<file path="src/rtl/uart_tx_feeder_if.sv">
`default_nettype none
// ============================================================================
//  Module   : uart_tx_feeder_if
//  Brief    : Host-write / TX-launch bundle for uart_tx_feeder. The OVERFLOW
//             and OVF_CLR pair exists only with UART_TX_FEEDER_OVF_EN.
//  Revision : 1.0  initial release
// ============================================================================
interface uart_tx_feeder_if #(
    parameter int DATA_WIDTH = 8,
    parameter int PTR_W      = 3
);
    logic                  WR_EN;
    logic [DATA_WIDTH-1:0] WR_DATA;
    logic                  FULL;
    logic                  EMPTY;
    logic [PTR_W:0]        COUNT;
    logic                  TX_BUSY;
    logic [DATA_WIDTH-1:0] P_DATA;
    logic                  DATA_VALID;
`ifdef UART_TX_FEEDER_OVF_EN
    logic                  OVERFLOW;
    logic                  OVF_CLR;

    modport master (
        output WR_EN, WR_DATA, TX_BUSY, OVF_CLR,
        input  FULL, EMPTY, COUNT, P_DATA, DATA_VALID, OVERFLOW
    );
    modport slave (
        input  WR_EN, WR_DATA, TX_BUSY, OVF_CLR,
        output FULL, EMPTY, COUNT, P_DATA, DATA_VALID, OVERFLOW
    );
`else
    modport master (
        output WR_EN, WR_DATA, TX_BUSY,
        input  FULL, EMPTY, COUNT, P_DATA, DATA_VALID
    );
    modport slave (
        input  WR_EN, WR_DATA, TX_BUSY,
        output FULL, EMPTY, COUNT, P_DATA, DATA_VALID
    );
`endif
endinterface
`default_nettype wire

</file>
<file path="src/rtl/uart_tx_feeder.sv">
`default_nettype none
// ============================================================================
//  Module   : uart_tx_feeder
//  Brief    : FIFO plus launch controller pacing words into a UART TX FSM via
//             its registered BUSY flag. Optional sticky drop flag is enabled by
//             defining UART_TX_FEEDER_OVF_EN.
//  Revision : 1.0  initial release
// ============================================================================
module uart_tx_feeder #(
    parameter int DATA_WIDTH = 8,
    parameter int DEPTH      = 8,
    parameter int PTR_W      = 3,
    parameter int BUSY_TO    = 4
) (
    input  logic            CLK,
    input  logic            RST,
    uart_tx_feeder_if.slave fif
);
    localparam int c_CNT_W = PTR_W + 1;
    localparam int c_TO_W  = (BUSY_TO < 2) ? 1 : $clog2(BUSY_TO + 1);

    localparam logic [c_CNT_W-1:0] c_DEPTH   = c_CNT_W'(DEPTH);
    localparam logic [c_CNT_W-1:0] c_CNT_ONE = c_CNT_W'(1);
    localparam logic [PTR_W-1:0]   c_PTR_ONE = PTR_W'(1);
    localparam logic [c_TO_W-1:0]  c_TO_ONE  = c_TO_W'(1);
    localparam logic [c_TO_W-1:0]  c_TO_LAST = c_TO_W'(BUSY_TO - 1);

    typedef enum logic [1:0] {
        S_IDLE      = 2'd0,
        S_LAUNCH    = 2'd1,
        S_WAIT_BUSY = 2'd2,
        S_WAIT_DONE = 2'd3
    } state_t;

    state_t                r_state;
    logic [DATA_WIDTH-1:0] r_mem [DEPTH];
    logic [PTR_W-1:0]      r_wr_ptr;
    logic [PTR_W-1:0]      r_rd_ptr;
    logic [c_CNT_W-1:0]    r_count;
    logic [c_TO_W-1:0]     r_to_cnt;
    logic [DATA_WIDTH-1:0] r_p_data;
    logic                  r_data_valid;

    logic w_full;
    logic w_empty;
    logic w_pop;
    logic w_push;

    assign w_full  = (r_count == c_DEPTH);
    assign w_empty = (r_count == '0);
    // The only pop is the IDLE->LAUNCH edge, so a full FIFO can accept a word there.
    assign w_pop   = (r_state == S_IDLE) && !w_empty && !fif.TX_BUSY;
    assign w_push  = fif.WR_EN && (!w_full || w_pop);

    always_ff @(posedge CLK) begin
        if (w_push) begin
            r_mem[r_wr_ptr] <= fif.WR_DATA;
        end
    end

    always_ff @(posedge CLK) begin
        if (RST) begin
            r_wr_ptr <= '0;
            r_rd_ptr <= '0;
            r_count  <= '0;
        end else begin
            if (w_push) begin
                r_wr_ptr <= r_wr_ptr + c_PTR_ONE;
            end
            if (w_pop) begin
                r_rd_ptr <= r_rd_ptr + c_PTR_ONE;
            end
            case ({w_push, w_pop})
                2'b10:   r_count <= r_count + c_CNT_ONE;
                2'b01:   r_count <= r_count - c_CNT_ONE;
                default: r_count <= r_count;
            endcase
        end
    end

    always_ff @(posedge CLK) begin
        if (RST) begin
            r_state      <= S_IDLE;
            r_data_valid <= 1'b0;
            r_p_data     <= '0;
            r_to_cnt     <= '0;
        end else begin
            r_data_valid <= 1'b0;
            case (r_state)
                S_IDLE: begin
                    if (w_pop) begin
                        r_state      <= S_LAUNCH;
                        r_data_valid <= 1'b1;
                        r_p_data     <= r_mem[r_rd_ptr];
                    end
                end
                S_LAUNCH: begin
                    r_to_cnt <= '0;
                    r_state  <= S_WAIT_BUSY;
                end
                S_WAIT_BUSY: begin
                    // A TX that never acknowledges still consumes the word.
                    if (fif.TX_BUSY) begin
                        r_state <= S_WAIT_DONE;
                    end else if (r_to_cnt == c_TO_LAST) begin
                        r_state <= S_IDLE;
                    end else begin
                        r_to_cnt <= r_to_cnt + c_TO_ONE;
                    end
                end
                S_WAIT_DONE: begin
                    if (!fif.TX_BUSY) begin
                        r_state <= S_IDLE;
                    end
                end
                default: r_state <= S_IDLE;
            endcase
        end
    end

`ifdef UART_TX_FEEDER_OVF_EN
    logic w_drop;
    logic r_overflow;

    assign w_drop = fif.WR_EN && w_full && !w_pop;

    // Set has priority so a drop coinciding with a clear is never lost.
    always_ff @(posedge CLK) begin
        if (RST) begin
            r_overflow <= 1'b0;
        end else if (w_drop) begin
            r_overflow <= 1'b1;
        end else if (fif.OVF_CLR) begin
            r_overflow <= 1'b0;
        end
    end

    assign fif.OVERFLOW = r_overflow;
`endif

    assign fif.FULL       = w_full;
    assign fif.EMPTY      = w_empty;
    assign fif.COUNT      = r_count;
    assign fif.P_DATA     = r_p_data;
    assign fif.DATA_VALID = r_data_valid;

endmodule
`default_nettype wire
</file>
<file path="src/flat_wrapper.sv">
// flat-port wrapper written by rule: the top's interface ports become plain ports
module uart_tx_feeder_flat 
#(
    parameter int DATA_WIDTH = 8,
    parameter int DEPTH      = 8,
    parameter int PTR_W      = 3,
    parameter int BUSY_TO    = 4
)
  (CLK, RST, fif_WR_EN, fif_WR_DATA, fif_TX_BUSY, fif_FULL, fif_EMPTY, fif_COUNT, fif_P_DATA, fif_DATA_VALID);
  uart_tx_feeder_if #(.DATA_WIDTH(DATA_WIDTH), .PTR_W(PTR_W)) fif_i ();
  input  logic CLK;
  input  logic RST;
  input wire logic [$bits(fif_i.WR_EN)-1:0] fif_WR_EN;
  input wire logic [$bits(fif_i.WR_DATA)-1:0] fif_WR_DATA;
  input wire logic [$bits(fif_i.TX_BUSY)-1:0] fif_TX_BUSY;
  output wire logic [$bits(fif_i.FULL)-1:0] fif_FULL;
  output wire logic [$bits(fif_i.EMPTY)-1:0] fif_EMPTY;
  output wire logic [$bits(fif_i.COUNT)-1:0] fif_COUNT;
  output wire logic [$bits(fif_i.P_DATA)-1:0] fif_P_DATA;
  output wire logic [$bits(fif_i.DATA_VALID)-1:0] fif_DATA_VALID;
  assign fif_i.WR_EN = fif_WR_EN;
  assign fif_i.WR_DATA = fif_WR_DATA;
  assign fif_i.TX_BUSY = fif_TX_BUSY;
  assign fif_FULL = fif_i.FULL;
  assign fif_EMPTY = fif_i.EMPTY;
  assign fif_COUNT = fif_i.COUNT;
  assign fif_P_DATA = fif_i.P_DATA;
  assign fif_DATA_VALID = fif_i.DATA_VALID;
  uart_tx_feeder #(.DATA_WIDTH(DATA_WIDTH), .DEPTH(DEPTH), .PTR_W(PTR_W), .BUSY_TO(BUSY_TO)) u_core (.CLK(CLK), .RST(RST), .fif(fif_i));
endmodule
</file>
<file path="config.mk">
export PLATFORM = asap7
export DESIGN_NAME = uart_tx_feeder_flat
export DESIGN_NICKNAME = d
export VERILOG_FILES = /design/src/rtl/uart_tx_feeder_if.sv /design/src/rtl/uart_tx_feeder.sv /design/src/flat_wrapper.sv
export SDC_FILE = /design/constraint.sdc
export NUM_CORES = 1
export LEC_CHECK = 0
export ABC_AREA = 1
export ABC_CLOCK_PERIOD_IN_PS = 400
export BUFFER_PORTS_ARGS = -buffer_cell BUFx2_ASAP7_75t_R
export CAP_MARGIN = 20
export CORE_UTILIZATION = 61
export CORNER = TC
export DETAILED_ROUTE_END_ITERATION = 16
export GPL_TIMING_DRIVEN = 0
export PLACE_DENSITY = 0.82
export SLEW_MARGIN = 5
export SYNTH_ARGS = -nofsm -noshare
export SYNTH_HDL_FRONTEND = slang
export SYNTH_SLANG_ARGS = --single-unit
export TNS_END_PERCENT = 1
</file>
<file path="constraint.sdc">
# times in ps, capacitances in fF
create_clock -name CLK -period 400 [get_ports CLK]
set_input_delay 40 -clock CLK [delete_from_list [all_inputs] [get_ports CLK]]
set_output_delay 40 -clock CLK [all_outputs]
set_load 2 [all_outputs]
</file>
; ---- After elaboration in Yosys (flattened, before gate mapping)
; Memories as Yosys holds them, arrays and structs flattened. A register that Yosys moved wholly into a read port is not among the register bits.
; Index checks and enable logic that the tools add are counted.
[op_classes]
addsub = 5
eq_ne = 12
muxes = 12
n_bitwise = 1
n_reduce_logical = 15
[op_table]
columns = cell, count
row1 = $add A3 B1 Y3 const B, 3
row2 = $mux W2, 4
row3 = $pmux W2 S4, 1
row4 = $pmux W4 S2, 1
row5 = $eq A2 B2 Y1 const B, 3
row6 = $mux W3, 2
row7 = $ne A2 B2 Y1 const B, 3
row8 = $pmux W3 S2, 1
row9 = $reduce_and A3 Y1, 2
row10 = $add A4 B1 Y4 const B, 1
row11 = $eq A2 B1 Y1 const B, 2
row12 = $eq A4 B4 Y1 const B, 1
row13 = $logic_not A4 Y1, 1
row14 = $reduce_bool A2 Y1, 2
row15 = $sub A4 B1 Y4 const B, 1
row16 = $eq A3 B2 Y1 const B, 1
row17 = $logic_and A1 B1 Y1, 3
row18 = $logic_not A1 Y1, 3
row19 = $mux W1, 3
row20 = $ne A3 B2 Y1 const B, 1
row21 = $logic_not A2 Y1, 1
row22 = $ne A2 B1 Y1 const B, 1
row23 = $reduce_and A2 Y1, 1
row24 = $reduce_or A2 Y1, 1
row25 = 2 further kinds, 2
[word_totals]
regBits = 16
ram_bits = 64
inputBits = 12
out_inout_bits = 15
elab_cells = 52
mem_count = 1
[mem_list]
columns = name, words, width, rd, rd_clocked_by_memory_dff, write_ports, line_no
row1 = u_core.r_mem, 8, 8, 1, 1, 1, uart_tx_feeder.sv:36  ; logic [DATA_WIDTH-1:0] r_mem [DEPTH];

; ---- Longest topological paths before layout
; Gate-level depths: netlist of run 1.
[depth]
word_depth = 8
depth_mapped = 10
mapped_depth_nobuf = 10

; ---- Least setup slack after synthesis of run 1
; No wires, ideal clock.
[synth_timing]
path_type = reg2reg
from = register u_core.r_count[2] (netlist: u_core.fif.COUNT[2])
to = register u_core.r_count[2] (netlist: u_core.fif.COUNT[2])
setup_time_ps = 20.6
t_arrival_ps = 307.9
required_time_ps = 379.4
path_slack_ps = 71.5
path_stages_with_launch = 11
path_buffers = 0
period_less_slack_ps = 328.5
path_cell_list = DFFHQNx1 -> NAND2x1 -> NOR2x1 -> NOR2x2 -> NAND2x1 -> INVx1 -> FAx1 -> XNOR2x2 -> XOR2x2 -> NOR2x1 -> NOR2x1
[synth_between]
elab_chain_len = 8
word_cells_on_any_way = 14
classes_between = add/sub: 2 / eq/ne: 3 / mux: 1 / reduce/logical: 8
[synth_rtl]
columns = item, line_no
row1 = "start, declared", uart_tx_feeder.sv:39  ; logic [c_CNT_W-1:0] r_count;
row2 = "start signal, assigned", uart_tx_feeder.sv:74  ; 2'b10: r_count <= r_count + c_CNT_ONE;
row3 = "start signal, assigned", uart_tx_feeder.sv:75  ; 2'b01: r_count <= r_count - c_CNT_ONE;
row4 = "start signal, assigned", uart_tx_feeder.sv:76  ; default: r_count <= r_count;
row5 = $logic_not A4 Y1 *, uart_tx_feeder.sv:50  ; assign w_empty = (r_count == '0);
row6 = via fif_EMPTY, flat_wrapper.sv:17  ; output wire logic [$bits(fif_i.EMPTY)-1:0] fif_EMPTY;
row7 = $logic_not A1 Y1 *, uart_tx_feeder.sv:52  ; assign w_pop = (r_state == S_IDLE) && !w_empty && !fif.TX_BUSY;
row8 = $logic_and A1 B1 Y1 * (2 in a row), uart_tx_feeder.sv:52
row9 = $logic_or A1 B1 Y1, uart_tx_feeder.sv:53  ; assign w_push = fif.WR_EN && (!w_full || w_pop);
row10 = $logic_and A1 B1 Y1, uart_tx_feeder.sv:53
row11 = $eq A2 B1 Y1 / $eq A2 B2 Y1 (equally long branches), uart_tx_feeder.sv:73  ; case ({w_push, w_pop})
row12 = $pmux W4 S2 / $reduce_bool A2 Y1 (equally long branches), n/a
; The timed path passes the listed nets; every way through them passes the cells marked *.
; A chain may end at the register's enable or synchronous reset.

; ---- Final worst setup path of run 1
[layout_timing]
from = register u_core.r_count[0] (netlist: u_core.fif.COUNT[0])
to = register u_core.r_count[2] (netlist: u_core.fif.COUNT[2])
[layout_between]
elab_chain_len = 8
word_cells_on_any_way = 14
classes_between = add/sub: 2 / eq/ne: 3 / mux: 1 / reduce/logical: 8
[layout_rtl]
columns = item, line_no
row1 = $logic_not A4 Y1, uart_tx_feeder.sv:50
row2 = $logic_not A1 Y1, uart_tx_feeder.sv:52
row3 = $logic_and A1 B1 Y1 (2 in a row), uart_tx_feeder.sv:52
row4 = $logic_or A1 B1 Y1, uart_tx_feeder.sv:53
row5 = $logic_and A1 B1 Y1, uart_tx_feeder.sv:53
row6 = $eq A2 B1 Y1 / $eq A2 B2 Y1 (equally long branches), uart_tx_feeder.sv:73
row7 = $pmux W4 S2 / $reduce_bool A2 Y1 (equally long branches), n/a
; Parallel ways exist; a longest one is shown, timed or not.

==> results.tsv, run 1 <==
stage	metric	value	unit
cells_and_area	syn_to_final_growth	9.81	%
cells_and_area	finish.utilization	68.3	%
die	ios	27	
global_route	grt.overflow.total	0	
power_and_ir_drop	leakage	64.0	nW
sta	worst_hold_slack	3.87	ps
worst_setup_path	ff2ff_path_depth	10	
die	fp-row-count	38	
yosys	synth.area.top_cells	DFFHQNx1, AO21x1, NAND2x1	
worst_setup_path	cpMaxStageDelayCell	DFFHQNx1	
run	cap_violations	0	
global_route	track_usage	10.4	%
sta	final-max-slew-violation-count	0	
yosys	synth_area_leader_cell	DFFHQNx1	
sta	rsz0062_at_grt	no	
sta	hold_viol	0	
drt	drcViolationCount	0	
yosys	syn_nets	537	
drt	wl	1.25	mm
worst_setup_path	path_class	flop to flop	
yosys	synth.ff_latch_count	88	
place	port_buffers	25	
sta	finalClockSkew	6.78	ps
die	die-area	154	um2
clocking	cts_tree	built	
cells_and_area	fin_cells	650	
worst_setup_path	cp-end-kind	flop	
yosys	syn_area_per_cell	0.126	um2
worst_setup_path	crit_top_cell	NOR2x1	
yosys	synth_cell_types	28	
place	hpwl	931	um
die	core	106	um2
sta	final.setup.worst_slack	55.8	ps
clocking	clk_pin_slew	42	ps
worst_setup_path	endpoint	u_core.fif.COUNT[2]$_SDFFE_PP0P_	
worst_setup_path	cp_cell_sequence	NAND2x2 -> NOR2x1 -> NOR2x2 -> NAND2x1 -> INVx1 -> FAx1 -> XNOR2x2 -> XOR2x2 -> NOR2x1 -> NOR2x1	
clocking	cts_buffers	9	
sta	clock.fmax	2910	MHz
clocking	clock_sinks	88	
yosys	syn-instance-count	524	
die	chipWidth	12.4	um
global_route	use_m4	1.87	%
sta	fin_crit	344	ps
clocking	htree_levels	3	
cells_and_area	mostFrequentLayoutCells	AO21x1, DFFHQNx1, NAND2x1, BUFx2, OR3x1	
global_route	use_m3	20.6	%
worst_setup_path	cp.arrival	399	ps
die	start_util	62.2	%
drt	wire_per_inst	1.93	um
cells_and_area	drive_above_1_share	29.1	%
sta	relSlewSlack	62.4	%
power_and_ir_drop	peakVddDrop	5890	uV
sta	finalCritPeriodShare	86.0	%
drt	num_vias	4554	
global_route	m2_usage	25.0	%
global_route	grt_pass1_vias	4165	
global_route	grt_max_degree	14	
power_and_ir_drop	powerDensity	12800	nW/um2
place	place_congestion	0.586	
sta	tns	0	ps
yosys	yosys.area.top_type_share	38.8	%
cells_and_area	final_common_cell	AO21x1	
die	die_h	12.4	um
min_path	min_path_type	input pin to flop	
drt	drt_iter0_drc	86	
yosys	ys_seq_area_share	38.8	%
yosys	netlist_area	66.2	um2
cells_and_area	diodes	0	
global_route	busiest_layer	M2	
global_route	grt_pass1_wl	2.02	mm
sta	finalSetupViolCount	0	
sta	worst_pin_slew	120	ps
worst_setup_path	critPathLaunchType	flop	
drt	via_per_inst	7.01	
worst_setup_path	cp_max_fo	6	
worst_setup_path	max_stage_delay	79	ps
status	status	completed	
worst_setup_path	cp_data_required_time	455	ps
place	dp.cells	625	
clocking	cts_buffer_depth	2	
worst_setup_path	r2r_slack	56	ps
worst_setup_path	rr_startpoint	u_core.fif.COUNT[0]$_SDFFE_PP0P_	
clocking	clock_latency	68	ps
drt	firstDrtPassIters	3	
clocking	cts-root-buf	BUFx2	
drt	ant_nets	0	
yosys	synth_warnings	1	
worst_setup_path	worstReg2RegEnd	u_core.fif.COUNT[2]$_SDFFE_PP0P_	
worst_setup_path	crit_start	u_core.fif.COUNT[0]$_SDFFE_PP0P_	
cells_and_area	nets	582	
place	post-place-ws	61.8	ps
Yosys cell counts:
cell,count
AND2x2,12
AND2x4,1
AND3x1,6
AO21x1,100
AO21x2,10
AOI211x1,1
AOI21x1,21
BUFx2,21
BUFx3,3
BUFx6f,6
DFFHQNx1,88
FAx1,1
INVx1,37
INVx2,1
INVx3,1
INVx4,2
NAND2x1,73
NAND2x2,26
NAND3x1,1
NAND3x2,1
NOR2x1,14
NOR2x2,2
OA21x2,28
OAI21x1,14
OR3x1,50
OR4x1,1
XNOR2x2,1
XOR2x2,2
through the flow:
step	power, mW	cell area [um2]
final	0.927	72.7
after global routing	0.954	72.7
after CTS	0.927	72.7
after detailed placement	0.774	70.2
after global placement	0.769	70.2
after floorplan	0.719	66.2
timing repair:
item	in CTS	in global routing
endpoints found under the hold margin	17	0
gates resized for setup	0	0
hold buffers	9	0
endpoints found under the setup margin	0	0
setup buffers	0	0
where the power goes:
part / total (mW) / internal [mW] / switching (mW) / leakage (nW)
Clock: 0.162 / 0.0760 / 0.0863 / 2.18
Sequential: 0.405 / 0.363 / 0.0413 / 19.6
Combinational: 0.359 / 0.163 / 0.197 / 42.2
final cells by class:
type / count / area, um2
inverter: 41 / 1.92
fill: 568 / 33.7
buffer: 30 / 2.67
timing repair buffer: 34 / 2.48
tap: 76 / 2.22
multi-input combinational: 365 / 35.9
sequential: 88 / 25.7
clock buffer: 16 / 1.79
kinds of logic (layout without fill, tap and decap cells):
family / Yosys count / after routing / share of synthesized area (%)
and+or+nand+nor: 187 / 187 / 27.7
AOI/OAI and AO/OA: 174 / 174 / 25.5
DFF: 88 / 88 / 38.8
buffers and inverters: 71 / 121 / 6.94
xor gates and xnor gates: 3 / 3 / 0.727
adders and majority gates: 1 / 1 / 0.309
worst min path at each step:
stage	startpoint	end	slack [ps]	cells past startpoint
finish	RST	u_core.r_state[0]$_SDFFE_PP0P_	4	3
global route	RST	u_core.r_state[0]$_SDFFE_PP0P_	1	3
CTS	RST	u_core.r_state[0]$_SDFFE_PP0P_	3	3
detailed placement	u_core.r_to_cnt[2]$_SDFFE_PP0P_	u_core.r_to_cnt[2]$_SDFFE_PP0P_	54	1
global placement	u_core.r_to_cnt[2]$_SDFFE_PP0P_	u_core.r_to_cnt[2]$_SDFFE_PP0P_	54	1
floorplan	fif_WR_DATA[0]	u_core.r_mem[2][0]$_DFFE_PP_	51	1
metal layers:
metal  up-vias  routed length (um)
M6           0                   0
M3         246                 608
M7           -                   0
M5           0                  38
M2        2452                 481
M1        1827                   -
M4          29                 123
state kept, by name, summed over array words and instances, names as in the netlist:
register / count
u_core.r_mem: 64
u_core.fif.P_DATA: 8
u_core.fif.COUNT: 4
u_core.r_rd_ptr: 3
u_core.r_to_cnt: 3
u_core.r_wr_ptr: 3
u_core.r_state: 2
u_core.fif.DATA_VALID: 1
critical path: cells and delay by family, from the launching register on:
kind,cells,cell delay [ps]
xor gates and xnor gates,2,75
adders and majority gates,1,28
buffers and inverters,1,19
DFF,1,79
and+or+nand+nor,6,128
No activity file was read; power rests on OpenSTA's default activity.
==> run 2: changes to the inputs <==
--- a/config.mk
+++ b/config.mk
@@ -12,8 +12,10 @@
 export CORE_UTILIZATION = 61
 export CORNER = TC
 export DETAILED_ROUTE_END_ITERATION = 16
+export GPL_ROUTABILITY_DRIVEN = 0
 export GPL_TIMING_DRIVEN = 0
 export PLACE_DENSITY = 0.82
+export RECOVER_POWER = 50
 export SLEW_MARGIN = 5
 export SYNTH_ARGS = -nofsm -noshare
 export SYNTH_HDL_FRONTEND = slang
==> run 2 against run 1 <==
Flip-flop and latch count unchanged. Worst setup slack got worse by 15 ps. Sequential share of layout area is 0.21 points higher.
==> results.tsv, run 2 (synthesis results as in run 1) <==
stage	metric	value	unit	change
status	status	completed		
place	hpwl	931	um	unchanged
power_and_ir_drop	powerDensity	12800	nW/um2	+0.12%
drt	wire_per_inst	1.93	um	+0.40%
drt	via_per_inst	7.01		about the same
worst_setup_path	critPathLaunchType	flop		
global_route	grt.overflow.total	0		unchanged
power_and_ir_drop	peakVddDrop	5650	uV	-4.1%
clocking	postCtsSetupRepairBufs	0		unchanged
sta	finalClockSkew	7.28	ps	+0.493 ps
global_route	grt_pass1_vias	4165		unchanged
clocking	cts-root-buf	BUFx2		
sta	rsz0062_at_grt	no		
cells_and_area	finish.utilization	67.9	%	-0.41 points
die	ios	27		unchanged
run	cap_violations	0		unchanged
drt	drcViolationCount	0		unchanged
clocking	clock_latency	68	ps	about the same
power_and_ir_drop	fin_total_pwr	0.922	mW	-0.49%
sta	tns	0	ps	unchanged
cells_and_area	drive_above_1_share	27.9	%	-1.2 points
sta	finalCritPeriodShare	89.8	%	+3.8 points
clocking	clock_sinks	88		unchanged
cells_and_area	final_common_cell	AO21x1		
min_path	min_path_type	input pin to flop		
power_and_ir_drop	leakage	63.3	nW	-1.1%
global_route	grt_pass1_wl	2.02	mm	unchanged
worst_setup_path	cp_max_fo	6		unchanged
drt	ant_nets	0		unchanged
sta	worst_pin_slew	90.2	ps	-30.1 ps
sta	finalSetupViolCount	0		unchanged
drt	wl	1.26	mm	+0.40%
clocking	cts_tree	built		
drt	firstDrtPassIters	4		+1
global_route	track_usage	10.4	%	unchanged
die	chipWidth	12.4	um	unchanged
clocking	htree_levels	3		unchanged
power_and_ir_drop	switching_share	34.9	%	-0.10 points
cells_and_area	largest-register	u_core.r_mem		
sta	fin_crit	359	ps	+15.1 ps
sta	hold_viol	0		unchanged
power_and_ir_drop	clockPowerShare	17.7	%	+0.2 points
worst_setup_path	cp_data_required_time	456	ps	about the same
sta	final-max-slew-violation-count	0		unchanged
clocking	postCtsResizedCells	0		unchanged
die	start_util	62.2	%	unchanged
worst_setup_path	cp-end-kind	flop		
cells_and_area	fill_cells	571		+0.53%
die	die-area	154	um2	unchanged
cells_and_area	diodes	0		unchanged
cells_and_area	nets	582		unchanged
die	fp-row-count	38		unchanged
power_and_ir_drop	p_seq_share	43.7	%	about the same
cells_and_area	mostFrequentLayoutCells	AO21x1, DFFHQNx1, NAND2x1, BUFx2, OR3x1		
cells_and_area	largest_register_ff_count	64		unchanged
clocking	cts_buffers	9		unchanged
place	port_buffers	25		unchanged
power_and_ir_drop	switchingPower	0.322	mW	-0.77%
sta	relSlewSlack	71.8	%	+9.4 points
worst_setup_path	path_class	flop to flop		
drt	num_vias	4557		+0.066%
sta	worst_hold_slack	3.05	ps	-0.819 ps
sta	clock.fmax	2780	MHz	-4.2%
global_route	grt_max_degree	14		unchanged
power_and_ir_drop	p_comb_share	38.6	%	-0.2 points
clocking	cts_buffer_depth	2		unchanged
clocking	clk_pin_slew	43	ps	about the same
cells_and_area	ff_latch_area	25.7	um2	unchanged
die	core	106	um2	unchanged
cells_and_area	syn_to_final_growth	9.15	%	
die	die_h	12.4	um	unchanged
cells_and_area	multiInputGateArea	35.6	um2	-0.97%
worst_setup_path	cp.arrival	415	ps	+16 ps
drt	drt_iter0_drc	83		-3.5%
clocking	holdBufCountCts	9		unchanged
power_and_ir_drop	intPower	0.600	mW	-0.33%
run 2: changes by cell type in the layout (fill, tap and decap cells not counted):
cell	previous run	this run
BUFx2	66	69
BUFx3	3	0
INVx1	37	38
INVx4	2	1
NAND2x1	73	78
NAND2x2	26	21
NOR2x1	14	15
NOR2x2	2	1
run 2: final timing paths:
| check | endpoint | cells after the start | start | slack (ps) |
|---|---|---|---|---|
| max | u_core.fif.COUNT[2]$_SDFFE_PP0P_ | 10 | u_core.fif.COUNT[0]$_SDFFE_PP0P_ | 41 |
| max reg2reg | u_core.fif.COUNT[2]$_SDFFE_PP0P_ | 10 | u_core.fif.COUNT[0]$_SDFFE_PP0P_ | 41 |
| min | u_core.r_state[0]$_SDFFE_PP0P_ | 3 | RST | 3 |
| min reg2reg | u_core.r_to_cnt[2]$_SDFFE_PP0P_ | 1 | u_core.r_to_cnt[2]$_SDFFE_PP0P_ | 54 |
run 2: layout make-up:
type                            count  area share, %
Buffer                             30           3.63
Clock buffer                       16           2.48
Inverter                           41           2.60
Multi-Input combinational cell    365           49.2
Sequential cell                    88           35.5
Tap cell                           76           3.07
Timing Repair Buffer               34           3.43
run 2: metal layers:
| metal | wire length (um) | global-route usage, % |
|---|---|---|
| M2 | 488 | 25.0 |
| M3 | 609 | 20.6 |
| M4 | 120 | 1.87 |
| M5 | 38 | 3.54 |
| M6 | 0 | 0 |
| M7 | 0 | 0 |
run 2: power by group through the flow:
stage / logic (mW) / clock network [mW] / registers, mW
6_report: 0.356 / 0.163 / 0.403
3_3_place_gp: 0.353 / 0 / 0.416
4_1_cts: 0.360 / 0.163 / 0.405
3_5_place_dp: 0.357 / 0 / 0.418
2_1_floorplan: 0.308 / 0 / 0.412
5_1_grt: 0.372 / 0.170 / 0.407
run 2: per-stage QoR:
| step | setup WS [ps] | area (um2) | std cells |
|---|---|---|---|
| after floorplan | 71.5 | 66.2 | 524 |
| after global placement | 67.6 | 70.2 | 625 |
| after detailed placement | 61.8 | 70.2 | 625 |
| after CTS | 57.8 | 72.7 | 650 |
| after global routing | 29.3 | 72.2 | 650 |
| final | 40.7 | 72.2 | 650 |
run 2: critical path, stage by stage (launching register included):
cell	delay [ps]
DFFHQNx1	74
NAND2x1	27
NOR2x1	24
NOR2x1	37
NAND2x1	37
INVx1	19
FAx1	28
XNOR2x2	42
XOR2x2	34
NOR2x1	12
NOR2x1	12
==> run 3: changes to the inputs <==
--- a/config.mk
+++ b/config.mk
@@ -14,8 +14,10 @@
 export DETAILED_ROUTE_END_ITERATION = 16
 export GPL_ROUTABILITY_DRIVEN = 0
 export GPL_TIMING_DRIVEN = 0
+export MAX_ROUTING_LAYER = M5
 export PLACE_DENSITY = 0.82
 export RECOVER_POWER = 50
+export REMOVE_ABC_BUFFERS = 1
 export SLEW_MARGIN = 5
 export SYNTH_ARGS = -nofsm -noshare
 export SYNTH_HDL_FRONTEND = slang
==> run 3 against run 2 <==
Power fell by 1.5%. Final area fell by 3.3%. Critical path depth fell by 4. Sequential power rose by 3%. Register-to-register slack got worse by 11 ps. Clock power rose by 4%. Sequential share of layout area rose by 1.2 points. Combinational power fell by 9.0%. Final cell count fell by 4.5%. Via count fell by 4.2%. Count of clock-buffer cells in the layout fell by 4. Flip-flop and latch count did not move. Critical endpoint is now u_core.fif.P_DATA[7]$_SDFFE_PP0P_. Largest cell class unchanged.
==> results.tsv, run 3 (synthesis results as in run 1) <==
stage	metric	value	unit	change
die	die_h	12.4	um	unchanged
global_route	grt_pass1_wl	1.93	mm	-4.3%
clocking	htree_levels	3		unchanged
clocking	clk_pin_slew	45	ps	+2 ps
cells_and_area	mostFrequentLayoutCells	AO21x1, DFFHQNx1, NAND2x1, OR3x1, BUFx2		
worst_setup_path	max_stage_delay	125	ps	+51 ps
drt	drcViolationCount	0		unchanged
place	port_buffers	26		+4.0%
cells_and_area	nets	553		-5.0%
cells_and_area	largest-register	u_core.r_mem		
drt	wl	1.17	mm	-6.9%
sta	clock.fmax	2700	MHz	-2.9%
global_route	track_usage	12.6	%	+2.2 points
worst_setup_path	cp_data_required_time	451	ps	-4 ps
sta	tns	0	ps	unchanged
drt	ant_nets	0		unchanged
cells_and_area	finish.utilization	65.6	%	-2.2 points
clocking	postCtsSetupRepairBufs	0		unchanged
cells_and_area	diodes	0		unchanged
sta	final-max-slew-violation-count	0		unchanged
cells_and_area	largest_register_ff_count	64		unchanged
sta	finalSetupViolCount	0		unchanged
worst_setup_path	cp_cell_sequence	INVx2 -> AND2x2 -> OA21x2 -> AOI21x1 -> OAI21x1 -> AOI21x1		
die	core	106	um2	unchanged
sta	rsz0062_at_grt	no		
sta	final.setup.worst_slack	30.0	ps	-10.8 ps
worst_setup_path	cpMaxStageDelayCell	DFFHQNx2		
clocking	cts_buffer_depth	2		unchanged
die	fp-row-count	38		unchanged
global_route	grt.overflow.total	0		unchanged
min_path	min_path_type	input pin to flop		
clocking	cts_buffers	9		unchanged
global_route	grt_pass1_vias	4116		-1.2%
sta	hold_viol	0		unchanged
worst_setup_path	cp_top_family	flip-flops		
drt	drt_iter0_drc	50		-40%
sta	finalCritPeriodShare	92.5	%	+2.7 points
sta	finalClockSkew	7.13	ps	-0.145 ps
cells_and_area	syn_to_final_growth	5.53	%	
status	status	completed		
drt	firstDrtPassIters	3		-1
cells_and_area	drive_above_1_share	24.6	%	-3.3 points
place	hpwl	720	um	-23%
clocking	clock_latency	69	ps	about the same
worst_setup_path	crit_top_cell	AOI21x1		
drt	wire_per_inst	1.88	um	-2.6%
clocking	clock_sinks	88		unchanged
run	cap_violations	0		unchanged
die	die-area	154	um2	unchanged
worst_setup_path	cp-end-kind	flop		
worst_setup_path	path_class	flop to flop		
global_route	grt_max_degree	36		+22
sta	worst_pin_slew	202	ps	+112 ps
clocking	cts_tree	built		
power_and_ir_drop	peakVddDrop	6730	uV	+19%
drt	num_vias	4367		-4.2%
worst_setup_path	critPathLaunchType	flop		
die	ios	27		unchanged
cells_and_area	final_common_cell	AO21x1		
die	start_util	62.2	%	unchanged
sta	relSlewSlack	36.8	%	-35 points
clocking	cts-root-buf	BUFx2		
worst_setup_path	cp_max_fo	35		+29
worst_setup_path	cp.arrival	421	ps	+6 ps
power_and_ir_drop	leakage	59.5	nW	-6.1%
power_and_ir_drop	powerDensity	13000	nW/um2	+1.9%
die	chipWidth	12.4	um	unchanged
sta	fin_crit	370	ps	+10.8 ps
drt	via_per_inst	7.03		+0.31%
worst_setup_path	cp_num_buf_inv	1		unchanged
place	post-place-ws	-93.2	ps	-155 ps
## run 3: cell count changes in the layout (fill, tap and decap cells not counted)
cell / before / now
INVx3: 1 / 3
INVx1: 38 / 37
INVx6: 0 / 1
INVx2: 1 / 2
BUFx10: 1 / 2
BUFx2: 69 / 44
BUFx4f: 3 / 0
NAND2x1: 78 / 77
DFFHQNx2: 0 / 1
DFFHQNx1: 88 / 87
INVx5: 0 / 1
BUFx6f: 6 / 0
NAND2x2: 21 / 22
## run 3: repair_timing
| action | CTS | global route |
|---|---|---|
| resized for setup | 2 | 0 |
| hold buffers | 8 | 1 |
| hold endpoints to repair | 16 | 1 |
| setup endpoints to repair | 11 | 0 |
## run 3: power breakdown
group | leakage, nW | switching (mW) | total, mW | internal, mW
sequential | 19.7 | 0.0523 | 0.416 | 0.364
combinational | 37.4 | 0.174 | 0.324 | 0.149
clock | 2.38 | 0.0950 | 0.169 | 0.0738
## run 3: worst paths after layout
check | endpoint | from | cells after the start | slack (ps)
max | u_core.fif.P_DATA[7]$_SDFFE_PP0P_ | u_core.r_rd_ptr[0]$_SDFFE_PP0P_ | 6 | 30
min | u_core.r_mem[2][5]$_DFFE_PP_ | fif_WR_DATA[5] | 3 | 5
max reg2reg | u_core.fif.P_DATA[7]$_SDFFE_PP0P_ | u_core.r_rd_ptr[0]$_SDFFE_PP0P_ | 6 | 30
min reg2reg | u_core.r_to_cnt[2]$_SDFFE_PP0P_ | u_core.r_to_cnt[2]$_SDFFE_PP0P_ | 1 | 53
## run 3: cell type report
class                           count  area (um2)
Fill cell                         579        36.6
Timing Repair Buffer               35        2.55
Sequential cell                    88        25.7
Tap cell                           76        2.22
Clock inverter                      4       0.365
Inverter                           41        1.90
Clock buffer                       12        1.50
Multi-Input combinational cell    365        35.6
## run 3: worst min-delay path, delay by kind of cell
| kind | cells | cell delay [ps] |
|---|---|---|
| buffers and inverters | 2 | 34 |
| AO/OA/AOI/OAI | 1 | 23 |
## run 3: layer usage
metal	up-vias	GRT usage (%)	wire, um
M4	23	1.95	92
M2	2397	22.4	462
M7	-	-	0
M1	1768	-	-
M6	0	-	0
M3	179	20.2	592
M5	0	2.50	23
## run 3: per-stage QoR
step | cells | power, mW | instance area [um2] | hold WS (ps)
2_1_floorplan | 494 | 0.703 | 63.5 | 34.7
6_report | 621 | 0.908 | 69.8 | 5.36
3_5_place_dp | 596 | 0.755 | 67.6 | 54.1
5_1_grt | 621 | 0.938 | 69.8 | 0.293
3_3_place_gp | 596 | 0.749 | 67.6 | 54.1
4_1_cts | 620 | 0.914 | 70.1 | 1.13
